### config.mk
export PLATFORM = asap7
export DESIGN_NAME = simd_mask_reducer
export DESIGN_NICKNAME = d
export VERILOG_FILES = /design/src/rtl/simd_mask_reducer_pkg.sv /design/src/rtl/simd_mask_popcnt_enc.sv /design/src/rtl/simd_mask_reducer.sv
export SDC_FILE = /design/constraint.sdc
export NUM_CORES = 1
export LEC_CHECK = 0
export ABC_CLOCK_PERIOD_IN_PS = 1310
export BUFFER_PORTS_ARGS = -buffer_cell BUFx4_ASAP7_75t_R
export CAP_MARGIN = 20
export CORE_UTILIZATION = 30
export CORNER = TC
export DETAILED_ROUTE_END_ITERATION = 10
export GPL_TIMING_DRIVEN = 0
export SETUP_SLACK_MARGIN = 10.0
export SYNTH_ARGS = -nofsm -noshare
export SYNTH_HDL_FRONTEND = slang
export SYNTH_SLANG_ARGS = --single-unit
export TNS_END_PERCENT = 50
### constraint.sdc
# times in ps, capacitances in fF
create_clock -name clk -period 1310 [get_ports clk]
set_input_delay 196.5 -clock clk [delete_from_list [all_inputs] [get_ports clk]]
set_output_delay 196.5 -clock clk [all_outputs]
set_load 2 [all_outputs]
### src/rtl/simd_mask_reducer_pkg.sv
// Shared definitions for the SIMD comparator and its mask reducer.
package simd_mask_reducer_pkg;

   localparam int unsigned SIMD_WIDTH = 256;
   localparam int unsigned MAX_LANES  = SIMD_WIDTH / 8;
   localparam int unsigned MODE_W     = 3;
   localparam int unsigned CNT_W      = 6;
   localparam int unsigned IDX_W      = 5;
   localparam int unsigned LW_W       = 9;

   localparam logic [MODE_W-1:0] MODE_8   = 3'd0;
   localparam logic [MODE_W-1:0] MODE_16  = 3'd1;
   localparam logic [MODE_W-1:0] MODE_32  = 3'd2;
   localparam logic [MODE_W-1:0] MODE_64  = 3'd3;
   localparam logic [MODE_W-1:0] MODE_128 = 3'd4;
   localparam logic [MODE_W-1:0] MODE_256 = 3'd5;

   // Stage-1 payload: extracted lane MSBs plus the raw mode
   typedef struct packed {
      logic [MAX_LANES-1:0] mask;
      logic [MODE_W-1:0]    mode;
   } s1_entry_t;

   // Stage-2 payload: everything presented on the output port
   typedef struct packed {
      logic [MAX_LANES-1:0] mask;
      logic [CNT_W-1:0]     count;
      logic                 any;
      logic                 all;
      logic [IDX_W-1:0]     first;
      logic [MODE_W-1:0]    mode;
   } red_result_t;

   // Number of lanes for a mode; 5..7 all mean one 256-bit lane
   function automatic logic [CNT_W-1:0] lanes_for_mode(input logic [MODE_W-1:0] mode);
      case (mode)
         MODE_8:   return CNT_W'(32);
         MODE_16:  return CNT_W'(16);
         MODE_32:  return CNT_W'(8);
         MODE_64:  return CNT_W'(4);
         MODE_128: return CNT_W'(2);
         default:  return CNT_W'(1);
      endcase
   endfunction

   // Lane width in bits for a mode
   function automatic logic [LW_W-1:0] lane_width_for_mode(input logic [MODE_W-1:0] mode);
      case (mode)
         MODE_8:   return LW_W'(8);
         MODE_16:  return LW_W'(16);
         MODE_32:  return LW_W'(32);
         MODE_64:  return LW_W'(64);
         MODE_128: return LW_W'(128);
         default:  return LW_W'(256);
      endcase
   endfunction

endpackage

### src/rtl/simd_mask_popcnt_enc.sv
// Combinational popcount, lowest-set-bit encoder and any flag for a lane mask.
module simd_mask_popcnt_enc
   import simd_mask_reducer_pkg::*;
(
   input  logic [MAX_LANES-1:0] mask,
   output logic [CNT_W-1:0]     pop_count_c,
   output logic [IDX_W-1:0]     first_idx_c,
   output logic                 any_c
);

   logic [MAX_LANES-1:0] cnt_shift;
   logic [MAX_LANES-1:0] enc_shift;

   // Popcount by walking the mask LSB-first
   always_comb begin
      pop_count_c = '0;
      cnt_shift   = mask;
      for (int k = 0; k < int'(MAX_LANES); k++) begin
         pop_count_c = pop_count_c + CNT_W'(cnt_shift[0]);
         cnt_shift   = cnt_shift >> 1;
      end
   end

   // Priority encode: walk top-down so the lowest set bit wins; 0 when empty
   always_comb begin
      first_idx_c = '0;
      enc_shift   = mask;
      for (int k = 0; k < int'(MAX_LANES); k++) begin
         if (enc_shift[MAX_LANES-1]) begin
            first_idx_c = IDX_W'(int'(MAX_LANES) - 1 - k);
         end
         enc_shift = enc_shift << 1;
      end
   end

   // Any lane set
   always_comb begin
      any_c = |mask;
   end

endmodule

### src/rtl/simd_mask_reducer.sv
// Two-stage valid/ready pipeline reducing a comparator result to a lane mask and flags.
module simd_mask_reducer
   import simd_mask_reducer_pkg::*;
(
   input  logic                  clk,
   input  logic                  rst,
   input  logic                  in_valid,
   output logic                  in_ready,
   input  logic [SIMD_WIDTH-1:0] cmp_in,
   input  logic [MODE_W-1:0]     data_mode,
   output logic                  out_valid,
   input  logic                  out_ready,
   output logic [MAX_LANES-1:0]  lane_mask,
   output logic [CNT_W-1:0]      lane_count,
   output logic                  any_set,
   output logic                  all_set,
   output logic [IDX_W-1:0]      first_idx,
   output logic [MODE_W-1:0]     out_mode
);

   logic        s1_valid_q, s1_valid_d;
   s1_entry_t   s1_data_q,  s1_data_d;
   logic        s2_valid_q, s2_valid_d;
   red_result_t s2_data_q,  s2_data_d;

   logic                 s1_free_c;
   logic                 s2_load_c;
   logic [MAX_LANES-1:0] mask_ext_c;
   logic [CNT_W-1:0]     pop_count_c;
   logic [IDX_W-1:0]     first_idx_c;
   logic                 any_c;

   logic [31:0] m8_c;
   logic [15:0] m16_c;
   logic [7:0]  m32_c;
   logic [3:0]  m64_c;
   logic [1:0]  m128_c;
   logic        m256_c;

   // Only lane MSBs are inspected; the remaining comparator bits are don't-care
   logic unused_cmp_bits;
   assign unused_cmp_bits = ^cmp_in;

   // Lane MSB taps for every lane size
   for (genvar g = 0; g < 32; g++) begin : g_m8
      assign m8_c[g] = cmp_in[8*g+7];
   end
   for (genvar g = 0; g < 16; g++) begin : g_m16
      assign m16_c[g] = cmp_in[16*g+15];
   end
   for (genvar g = 0; g < 8; g++) begin : g_m32
      assign m32_c[g] = cmp_in[32*g+31];
   end
   for (genvar g = 0; g < 4; g++) begin : g_m64
      assign m64_c[g] = cmp_in[64*g+63];
   end
   for (genvar g = 0; g < 2; g++) begin : g_m128
      assign m128_c[g] = cmp_in[128*g+127];
   end
   assign m256_c = cmp_in[SIMD_WIDTH-1];

   // Select the tap set for the incoming mode; unused upper lanes stay zero
   always_comb begin
      mask_ext_c = '0;
      case (data_mode)
         MODE_8:   mask_ext_c = m8_c;
         MODE_16:  mask_ext_c = MAX_LANES'(m16_c);
         MODE_32:  mask_ext_c = MAX_LANES'(m32_c);
         MODE_64:  mask_ext_c = MAX_LANES'(m64_c);
         MODE_128: mask_ext_c = MAX_LANES'(m128_c);
         default:  mask_ext_c = MAX_LANES'(m256_c);
      endcase
   end

   // Stall control: in_ready depends only on registered state and out_ready
   always_comb begin
      s2_load_c = s1_valid_q && (!s2_valid_q || out_ready);
      s1_free_c = !s1_valid_q || s2_load_c;
      in_ready  = !s1_valid_q || !s2_valid_q || out_ready;
   end

   // Stage 1 next state: capture on accept, otherwise hold or empty
   always_comb begin
      s1_valid_d = s1_valid_q;
      s1_data_d  = s1_data_q;
      if (s1_free_c) begin
         s1_valid_d = in_valid;
         if (in_valid) begin
            s1_data_d.mask = mask_ext_c;
            s1_data_d.mode = data_mode;
         end
      end
   end

   simd_mask_popcnt_enc u_popcnt_enc (
      .mask        (s1_data_q.mask),
      .pop_count_c (pop_count_c),
      .first_idx_c (first_idx_c),
      .any_c       (any_c)
   );

   // Stage 2 next state: reduce stage-1 entry when the output slot frees up
   always_comb begin
      s2_valid_d = s2_valid_q;
      s2_data_d  = s2_data_q;
      if (!s2_valid_q || out_ready) begin
         s2_valid_d = s1_valid_q;
      end
      if (s2_load_c) begin
         s2_data_d.mask  = s1_data_q.mask;
         s2_data_d.count = pop_count_c;
         s2_data_d.any   = any_c;
         s2_data_d.all   = (pop_count_c == lanes_for_mode(s1_data_q.mode));
         s2_data_d.first = first_idx_c;
         s2_data_d.mode  = s1_data_q.mode;
      end
   end

   // Pipeline registers; reset empties both stages and clears all data
   always_ff @(posedge clk or posedge rst) begin
      if (rst) begin
         s1_valid_q <= 1'b0;
         s1_data_q  <= '0;
         s2_valid_q <= 1'b0;
         s2_data_q  <= '0;
      end else begin
         s1_valid_q <= s1_valid_d;
         s1_data_q  <= s1_data_d;
         s2_valid_q <= s2_valid_d;
         s2_data_q  <= s2_data_d;
      end
   end

   // Output port mapping straight from stage-2 flops
   always_comb begin
      out_valid  = s2_valid_q;
      lane_mask  = s2_data_q.mask;
      lane_count = s2_data_q.count;
      any_set    = s2_data_q.any;
      all_set    = s2_data_q.all;
      first_idx  = s2_data_q.first;
      out_mode   = s2_data_q.mode;
   end

endmodule

==> flow_summary.json, run 1 <==
{
  "fin_nets": 1014,
  "multi_input_area_um2": 34.2,
  "grt_pass1_wl_mm": 2.83,
  "p_sw_mw": 0.173,
  "wl_mm": 1.83,
  "routed.top_layer": "M5",
  "hold_viol": 0,
  "async_flop_share_pct": 100,
  "cts_sinks": 85,
  "timing.critical_path.from": "s1_data_q[21]$_DFFE_PP0P_",
  "cts_tree": "built",
  "cp.arrival_ps": 906,
  "grt.total_usage_pct": 7.11,
  "path_class": "reg2reg",
  "whs_ps": 57.7,
  "wl_per_cell_um": 2.16,
  "row_count": 57,
  "cts_setup_buffers": 0,
  "die_h_um": 17.7,
  "clkPwrFrac_pct": 11.9,
  "min_period_ps": 858,
  "port_buffers": 86,
  "cp-end-kind": "flip-flop",
  "hold_path.class": "reg2reg",
  "hpwlAfterDp_mm": 1.44,
  "postCtsHoldBufs": 0,
  "wl_m4_um": 196,
  "cp_common_cell": "FAx1",
  "dp_cells": 830,
  "hp-start": "any_set$_DFFE_PP0P_",
  "first_pass_iters": 4,
  "drive_gt1_share_pct": 32.1,
  "route.m3.wl_um": 818,
  "synthFlopType": "DFFASRHQNx1",
  "drc": 0,
  "slowest_stage": "DFFASRHQNx1",
  "wl_m2_um": 768,
  "yosysUniqueCellTypes": 34,
  "synth.avg_cell_area_um2": 0.136,
  "antenna-diode-count": 0,
  "clk_pin_slew_ps": 26,
  "yosysWarnings": 1,
  "p_comb_share_pct": 66.7,
  "yosys.area.top_type": "DFFASRHQNx1",
  "fp.dieW_um": 17.7,
  "syn_inst": 545,
  "synth-seq-cells": 85,
  "grt_pass1_vias": 5099,
  "outcome": "finished clean",
  "worst-path-max-fanout": 6,
  "slowest_delay_ps": 80,
  "core_area_um2": 241,
  "areaGrowthSynthToFinish_pct": 24.3,
  "leakagePower_nw": 63.1,
  "p_per_area_nw_per_um2": 4390,
  "drtAntennaViolNets": 0,
  "grt_max_degree": 45,
  "rsz0062_at_grt": "false",
  "min_period_over_period_pct": 65.5,
  "stdcell_count": 846,
  "tns_ps": 0,
  "yosysTopAreaCellShare_pct": 43.6,
  "grt_overflow_total": 0,
  "vias_per_cell": 6.69,
  "htree_levels": 3,
  "required_ps": 1358,
  "die_area_um2": 313,
  "cts.path.max_buffers": 2,
  "synth_area_um2": 73.9,
  "fin_util_pct": 38.1,
  "crit_chain": "INVx1 > FAx1 > FAx1 > INVx1 > FAx1 > INVx1 > FAx1 > INVx1 > FAx1 > INVx1 > FAx1 > FAx1 > INVx1 > FAx1 > XNOR2x2 > XNOR2x2 > OR4x1 > OAI21x1 > AO21x1 > AO32x1",
  "r2r-start": "s1_data_q[21]$_DFFE_PP0P_",
  "p_int_mw": 0.231,
  "cts_resized": 0,
  "initial_core_util_pct": 30.6,
  "clock_skew_ps": 4.39,
  "max_freq_mhz": 1170,
  "cts_made_buffers": 9,
  "seqPwrFrac_pct": 21.4,
  "switching_share_pct": 42.8,
  "clock_latency_ps": 65,
  "ios": 313,
  "fillCellCount": 1249,
  "maxCapViolations": 0,
  "drt_iter0_drc": 112,
  "setup_violations": 0,
  "slew_viol_final": 0,
  "synth.area.top_cells": "DFFASRHQNx1, OA21x2, INVx1",
  "register_area_um2": 32.2,
  "clockRootBuffer": "BUFx4",
  "cp-start-kind": "flip-flop",
  "irDropWorstVdd_mv": 2.09,
  "seq_area_frac_synth_pct": 43.6,
  "num_vias": 5662,
  "worstMarginPinSlew_ps": 142,
  "slew-limit-headroom_pct": 55.6,
  "gp_congestion": 0.591
}
critical path: cells and delay by family, from the launching register on:
family / cells / cell delay, ps
adders and majority gates: 8 / 456
buffers and inverters: 6 / 131
DFF: 1 / 80
xor gates and xnor gates: 2 / 76
AOI/OAI and AO/OA: 3 / 53
and+or+nand+nor: 1 / 41
stage by stage:
stage	total power [mW]	cell area, um2	worst slack (ps)
after floorplan	0.316	77.5	505
after global placement	0.356	89.6	456
after detailed placement	0.359	90.1	450
after CTS	0.406	91.8	448
after global routing	0.421	91.8	412
final	0.403	91.8	452
path summary, 6_finish.rpt:
path / slack (ps) / endpoint / depth (start not counted)
setup reg to reg: 452 / all_set$_DFFE_PP0P_ / 20
setup / recovery: 452 / all_set$_DFFE_PP0P_ / 20
max in group asynchronous: 1046 / s1_data_q[34]$_DFFE_PP0P_ / 3
hold / removal: 58 / any_set$_DFFE_PP0P_ / 1
hold reg to reg: 58 / any_set$_DFFE_PP0P_ / 1
min in group asynchronous: 160 / lane_mask[4]$_DFFE_PP0P_ / 2
power by group through the flow:
| stage | logic (mW) | clock network [mW] | registers (mW) |
|---|---|---|---|
| floorplan | 0.229 | 0 | 0.0873 |
| global placement | 0.267 | 0 | 0.0885 |
| detailed placement | 0.270 | 0 | 0.0884 |
| CTS | 0.271 | 0.0485 | 0.0864 |
| global route | 0.284 | 0.0507 | 0.0871 |
| finish | 0.269 | 0.0480 | 0.0864 |
cell usage in the layout, fill, tap and decap left out, drive strengths merged, types with 18 or more instances in the layout:
cell type	n
OA21	57
DFFASRHQN	85
TIEHI	85
AND3	26
OR3	39
BUF	130
FA	24
AO21	47
INV	120
NAND2	18
cell type report:
class / instances / share of cell area, %
plain buffers: 29 / 2.33
multi-input cells: 312 / 37.3
clock inverters: 2 / 0.206
tie cells: 85 / 4.05
repair buffers: 87 / 10.0
inverters: 118 / 5.70
well taps: 114 / 3.62
clock buffers: 14 / 1.65
flip-flops and latches: 85 / 35.1
flip-flops by register name, summed over array words and instances (netlist names):
signal / flops
s1_data_q: 35
lane_mask: 32
lane_count: 6
first_idx: 5
out_mode: 3
all_set: 1
any_set: 1
out_valid: 1
s1_valid_q: 1
metal layers:
metal | global-route usage (%) | up-vias
M4 | 2.47 | 41
M1 | - | 2040
M2 | 18.0 | 3195
M5 | 1.75 | 0
M3 | 12.8 | 386
M7 | 0 | -
M6 | 0 | 0
cells by family after synthesis:
group,synth area share [%]
compound gates,20.8
xor+xnor,2.19
fa+ha+maj,7.34
buf+inv,9.95
flops,43.6
other cells,0.0592
simple gates,16.0
synthesized netlist by cell type (all sizes together), types with 12 or more instances:
cell type / n
AND2: 15
AND3: 26
AND4: 12
AO21: 47
AO221: 13
BUF: 29
DFFASRHQN: 85
FA: 24
INV: 118
NAND2: 18
OA21: 57
OR3: 39
Power figures use the tool's default switching activity.
==> inputs of run 2 (changes only) <==
--- a/config.mk
+++ b/config.mk
@@ -5,7 +5,7 @@
 export SDC_FILE = /design/constraint.sdc
 export NUM_CORES = 1
 export LEC_CHECK = 0
-export ABC_CLOCK_PERIOD_IN_PS = 1310
+export ABC_CLOCK_PERIOD_IN_PS = 870
 export BUFFER_PORTS_ARGS = -buffer_cell BUFx4_ASAP7_75t_R
 export CAP_MARGIN = 20
 export CORE_UTILIZATION = 30
==> constraint.sdc (replaced) <==
# times in ps, capacitances in fF
create_clock -name clk -period 870 [get_ports clk]
set_input_delay 130.5 -clock clk [delete_from_list [all_inputs] [get_ports clk]]
set_output_delay 130.5 -clock clk [all_outputs]
set_load 2 [all_outputs]
==> run 2 against run 1 <==
  * Flip-flop and latch count did not move
  * Maximum frequency rose by 1.1%
  * Hold slack barely moved
  * Largest power group unchanged
  * Highest routed layer unchanged
==> flow_summary.json, run 2 (synthesis gave the netlist of run 1 again) <==
{
  "drc": 0,
  "r2r-start": "s1_data_q[21]$_DFFE_PP0P_",
  "setup_violations": 0,
  "num_vias": 5655,
  "grt_max_degree": 45,
  "row_count": 57,
  "grt_pass1_wl_mm": 2.83,
  "final_common_cell": "INVx1",
  "cp.arrival_ps": 896,
  "required_ps": 918,
  "slew-limit-headroom_pct": 56.5,
  "path_class": "reg2reg",
  "maxCapViolations": 0,
  "slowest_delay_ps": 80,
  "die_h_um": 17.7,
  "seqPwrFrac_pct": 20.8,
  "irDropWorstVdd_mv": 3.64,
  "slew_viol_final": 0,
  "postCtsHoldBufs": 0,
  "antenna-diode-count": 0,
  "grt_pass1_vias": 5097,
  "hold_path.class": "reg2reg",
  "cts_tree": "built",
  "fin_ws_ps": 21.1,
  "ios": 313,
  "drt_iter0_drc": 148,
  "pre_cts_ws_ps": 10.2,
  "p_sw_mw": 0.264,
  "clock_skew_ps": 3.86,
  "fillCellCount": 1245,
  "first_pass_iters": 4,
  "drtAntennaViolNets": 0,
  "clkPwrFrac_pct": 11.6,
  "min_period_ps": 849,
  "largest_reg_flops": 35,
  "cts.path.max_buffers": 2,
  "grt_overflow_total": 0,
  "tns_ps": 0,
  "min_period_over_period_pct": 97.6,
  "port_buffers": 86,
  "whs_ps": 57.7,
  "clock_latency_ps": 65,
  "hp-start": "lane_mask[0]$_DFFE_PP0P_",
  "worstMarginPinSlew_ps": 139,
  "hpwlAfterDp_mm": 1.44,
  "grt.total_usage_pct": 7.10,
  "drive_gt1_share_pct": 32.5,
  "hold_viol": 0,
  "htree_levels": 3,
  "max_freq_mhz": 1180,
  "cp-start-kind": "flip-flop",
  "cp-end-kind": "flip-flop",
  "initial_core_util_pct": 30.6,
  "rsz0062_at_grt": "true",
  "cts_sinks": 85,
  "cp_common_cell": "FAx1",
  "die_area_um2": 313,
  "final_cell_mix": "INVx1, BUFx4, DFFASRHQNx1, TIEHIx1, OA21x2",
  "wl_per_cell_um": 2.16,
  "p_comb_share_pct": 67.6,
  "wl_mm": 1.83,
  "slowest_stage": "DFFASRHQNx1",
  "cts_made_buffers": 9,
  "clk_pin_slew_ps": 26,
  "crit_chain": "INVx1 > FAx1 > FAx1 > INVx1 > FAx1 > INVx1 > FAx1 > INVx1 > FAx1 > INVx1 > FAx1 > FAx1 > INVx1 > FAx1 > XNOR2x2 > XNOR2x2 > OR4x1 > OAI21x1 > AO21x1 > AO32x1",
  "clockRootBuffer": "BUFx4",
  "vias_per_cell": 6.65,
  "p_per_area_nw_per_um2": 6770,
  "timing.critical_path.from": "s1_data_q[21]$_DFFE_PP0P_",
  "core_area_um2": 241,
  "regMostFlops": "s1_data_q",
  "leakagePower_nw": 63.6,
  "fin_nets": 1018,
  "areaGrowthSynthToFinish_pct": 24.9,
  "switching_share_pct": 42.2,
  "worst-path-max-fanout": 6,
  "outcome": "finished clean",
  "fp.dieW_um": 17.7,
  "gp_congestion": 0.591,
  "p_int_mw": 0.360
}
## run 2: final cells by class
class	instances	area [um2]	share of cell area [%]
inverter	118	5.23	5.67
buffer	29	2.22	2.40
clock buffer	14	1.52	1.64
multi-input combinational	312	34.2	37.1
tie	85	3.72	4.03
tap	114	3.32	3.60
timing repair buffer	91	9.56	10.4
clock inverter	2	0.190	0.206
sequential	85	32.2	34.9
## run 2: through the flow
step / area, um2 / std cells / utilization [%] / total power [mW]
final: 92.2 / 850 / 38.3 / 0.624
after global placement: 89.6 / 829 / 37.2 / 0.536
after global routing: 92.2 / 850 / 38.3 / 0.651
after CTS: 91.8 / 846 / 38.1 / 0.611
after detailed placement: 90.1 / 830 / 37.4 / 0.540
after floorplan: 77.5 / 629 / - / 0.476
## run 2: power groups by stage
| stage | registers (mW) | clock network (mW) | logic [mW] |
|---|---|---|---|
| 2_1_floorplan | 0.131 | 0 | 0.345 |
| 3_3_place_gp | 0.133 | 0 | 0.403 |
| 3_5_place_dp | 0.133 | 0 | 0.407 |
| 4_1_cts | 0.130 | 0.0730 | 0.408 |
| 5_1_grt | 0.131 | 0.0764 | 0.444 |
| 6_report | 0.130 | 0.0723 | 0.422 |
## run 2: worst paths after layout
check / to / slack, ps / depth (start not counted)
worst max register to register: all_set$_DFFE_PP0P_ / 21 / 20
worst min-delay path: lane_mask[0]$_DFFE_PP0P_ / 58 / 1
worst max-delay path: all_set$_DFFE_PP0P_ / 21 / 20
min in group asynchronous: lane_mask[7]$_DFFE_PP0P_ / 94 / 2
max in group asynchronous: s1_data_q[34]$_DFFE_PP0P_ / 673 / 3
worst min register to register: lane_mask[0]$_DFFE_PP0P_ / 58 / 1
## run 2: routing by layer
metal / vias up / global-route usage (%) / routed length, um
M2: 3208 / 18.0 / 773
M7: - / 0 / 0
M3: 359 / 12.8 / 824
M1: 2049 / - / -
M6: 0 / 0 / 0
M4: 39 / 2.47 / 192
M5: 0 / 1.75 / 42
## run 2: worst max-delay path, delay by kind of cell (launching register included)
kind,cells,cell delay (ps)
compound gates,3,54
xor+xnor,2,76
fa+ha+maj,8,447
buf+inv,6,134
flops,1,80
simple gates,1,39
## run 2: what timing repair did
item / 4_1_cts / 5_1_grt
gates cloned: 0 / 0
pin swaps: 2 / 9
gates resized for setup: 0 / 2
setup endpoints to repair: 1 / 1
setup buffers: 0 / 4
==> inputs of run 3 (changes only) <==
--- a/config.mk
+++ b/config.mk
@@ -8,10 +8,13 @@
 export ABC_CLOCK_PERIOD_IN_PS = 870
 export BUFFER_PORTS_ARGS = -buffer_cell BUFx4_ASAP7_75t_R
 export CAP_MARGIN = 20
+export CELL_PAD_IN_SITES_DETAIL_PLACEMENT = 1
+export CELL_PAD_IN_SITES_GLOBAL_PLACEMENT = 1
 export CORE_UTILIZATION = 30
 export CORNER = TC
 export DETAILED_ROUTE_END_ITERATION = 10
 export GPL_TIMING_DRIVEN = 0
+export PLACE_DENSITY_LB_ADDON = 0.1
 export SETUP_SLACK_MARGIN = 10.0
 export SYNTH_ARGS = -nofsm -noshare
 export SYNTH_HDL_FRONTEND = slang
==> run 3 against run 2 <==
  * Worst setup slack improved by 0.78 ps
  * Final area up 0.38%
  * Global-route usage increased by 0.72 points
  * Largest power group unchanged
==> flow_summary.json, run 3 (synthesis gave the netlist of run 1 again) <==
{
  "outcome": "finished clean",
  "gp_congestion": 0.578,
  "clock_latency_ps": 67,
  "fin_total_pwr_mw": 0.635,
  "drt_iter0_drc": 186,
  "slew_viol_final": 0,
  "postCtsHoldBufs": 0,
  "whs_ps": 56.6,
  "final_cell_mix": "INVx1, BUFx4, DFFASRHQNx1, TIEHIx1, OA21x2",
  "min_period_over_period_pct": 97.5,
  "p_per_area_nw_per_um2": 6860,
  "initial_core_util_pct": 30.6,
  "slew-limit-headroom_pct": 58.7,
  "cts.path.max_buffers": 2,
  "irDropWorstVdd_mv": 2.50,
  "grt_pass1_vias": 5438,
  "rr_endpoint": "all_set$_DFFE_PP0P_",
  "port_buffers": 86,
  "hold_viol": 0,
  "final_common_cell": "INVx1",
  "required_ps": 920,
  "slowest_stage": "FAx1",
  "cp.arrival_ps": 898,
  "leakagePower_nw": 64.3,
  "cts_made_buffers": 9,
  "hp-start": "lane_mask[0]$_DFFE_PP0P_",
  "routed.top_layer": "M5",
  "timing.critical_path.from": "s1_data_q[23]$_DFFE_PP0P_",
  "fin_util_pct": 38.4,
  "antenna-diode-count": 0,
  "largest_reg_flops": 35,
  "placed_area_um2": 90.5,
  "die_area_um2": 313,
  "worst-path-max-fanout": 5,
  "route.m3.wl_um": 924,
  "areaGrowthSynthToFinish_pct": 25.3,
  "hpwlAfterDp_mm": 1.60,
  "slowest_delay_ps": 77,
  "cp-end-kind": "flip-flop",
  "grt_pass1_wl_mm": 3.11,
  "first_pass_iters": 4,
  "crit_chain": "INVx1 > FAx1 > FAx1 > INVx1 > FAx1 > INVx1 > FAx1 > INVx1 > FAx1 > INVx1 > FAx1 > FAx1 > INVx1 > FAx1 > XNOR2x2 > XNOR2x2 > OR4x1 > OAI21x1 > AO21x1 > AO32x1",
  "wl_mm": 2.00,
  "clk_pin_slew_ps": 27,
  "drive_gt1_share_pct": 32.7,
  "tns_ps": 0,
  "whs_path_depth": 1,
  "clockRootBuffer": "BUFx4",
  "hold_path.class": "reg2reg",
  "core_area_um2": 241,
  "regMostFlops": "s1_data_q",
  "maxCapViolations": 0,
  "num_vias": 5606,
  "die_h_um": 17.7,
  "vias_per_cell": 6.58,
  "setup_violations": 0,
  "drtAntennaViolNets": 0,
  "wl_m4_um": 149,
  "hold_path_end": "lane_mask[0]$_DFFE_PP0P_",
  "drc": 0,
  "wl_per_cell_um": 2.35,
  "reg2reg_setup_slack_ps": 22,
  "max_freq_mhz": 1180,
  "wl_m2_um": 882,
  "clock_skew_ps": 5.36,
  "cp-start-kind": "flip-flop",
  "rsz0062_at_grt": "true",
  "htree_levels": 3,
  "ios": 313,
  "grt.total_usage_pct": 7.83,
  "fin_nets": 1021,
  "min_period_ps": 848,
  "cts_sinks": 85,
  "cp_common_cell": "FAx1",
  "cts_tree": "built",
  "fp.dieW_um": 17.7,
  "path_class": "reg2reg",
  "row_count": 57,
  "rr_worst_depth": 20,
  "r2r-start": "s1_data_q[23]$_DFFE_PP0P_",
  "grt_overflow_total": 0,
  "postLayoutCellArea_um2": 92.6,
  "grt_max_degree": 44,
  "worstMarginPinSlew_ps": 132
}
-- run 3: cell types whose count changed in the layout (fill, tap and decap cells not counted), sizes merged --
cell  delta
INV      +3
BUF      -1
-- run 3: how the worst max path moves through the flow --
stage | endpoint | slack, ps | depth (start not counted)
after global placement | all_set$_DFFE_PP0P_ | 8 | 20
final | all_set$_DFFE_PP0P_ | 22 | 20
after CTS | all_set$_DFFE_PP0P_ | 14 | 22
after global routing | all_set$_DFFE_PP0P_ | -19 | 22
after floorplan | all_set$_DFFE_PP0P_ | 65 | 20
after detailed placement | all_set$_DFFE_PP0P_ | 4 | 20
-- run 3: report_power, final --
group | switching, mW | leakage, nW | internal [mW]
Sequential | 0.0124 | 14.4 | 0.118
Clock | 0.0430 | 1.68 | 0.0229
Combinational | 0.217 | 48.2 | 0.222
-- run 3: what timing repair did --
| item | 4_1_cts | 5_1_grt |
|---|---|---|
| setup buffers | 0 | 6 |
| endpoints found under the hold margin | 0 | 0 |
| pin swaps | 2 | 10 |
| gates resized for setup | 0 | 2 |
| setup endpoints to repair | 1 | 1 |
-- run 3: per-layer routing --
metal / vias up / track usage, %
M7: - / 0
M6: 0 / 0
M5: 0 / 1.81
M4: 42 / 2.49
M3: 248 / 14.8
M2: 3261 / 19.4
M1: 2055 / -
-- run 3: cell type report --
cell class                 instances  area, um2
fill                            1509        148
multi-input combinational        312       34.2
sequential                        85       32.2
timing repair buffer              94       10.2
inverter                         118       5.23
tie                               85       3.72
tap                              114       3.32
buffer                            29       2.22
clock buffer                      10      0.991
clock inverter                     5      0.452
-- run 3: stage by stage --
step / std cells / setup slack (ps)
2_1_floorplan: 629 / 65.2
3_3_place_gp: 829 / 8.03
3_5_place_dp: 831 / 3.55
4_1_cts: 846 / 13.8
5_1_grt: 852 / -19.1
6_report: 852 / 21.9
-- run 3: worst max-delay path, delay by kind of cell (launching register included) --
kind	cells	cell delay [ps]
AO/OA/AOI/OAI	3	54
AND/OR/NAND/NOR	1	39
buffers and inverters	6	137
adder cells (fa/ha/maj)	8	450
XOR/XNOR	2	76
flip-flops	1	75
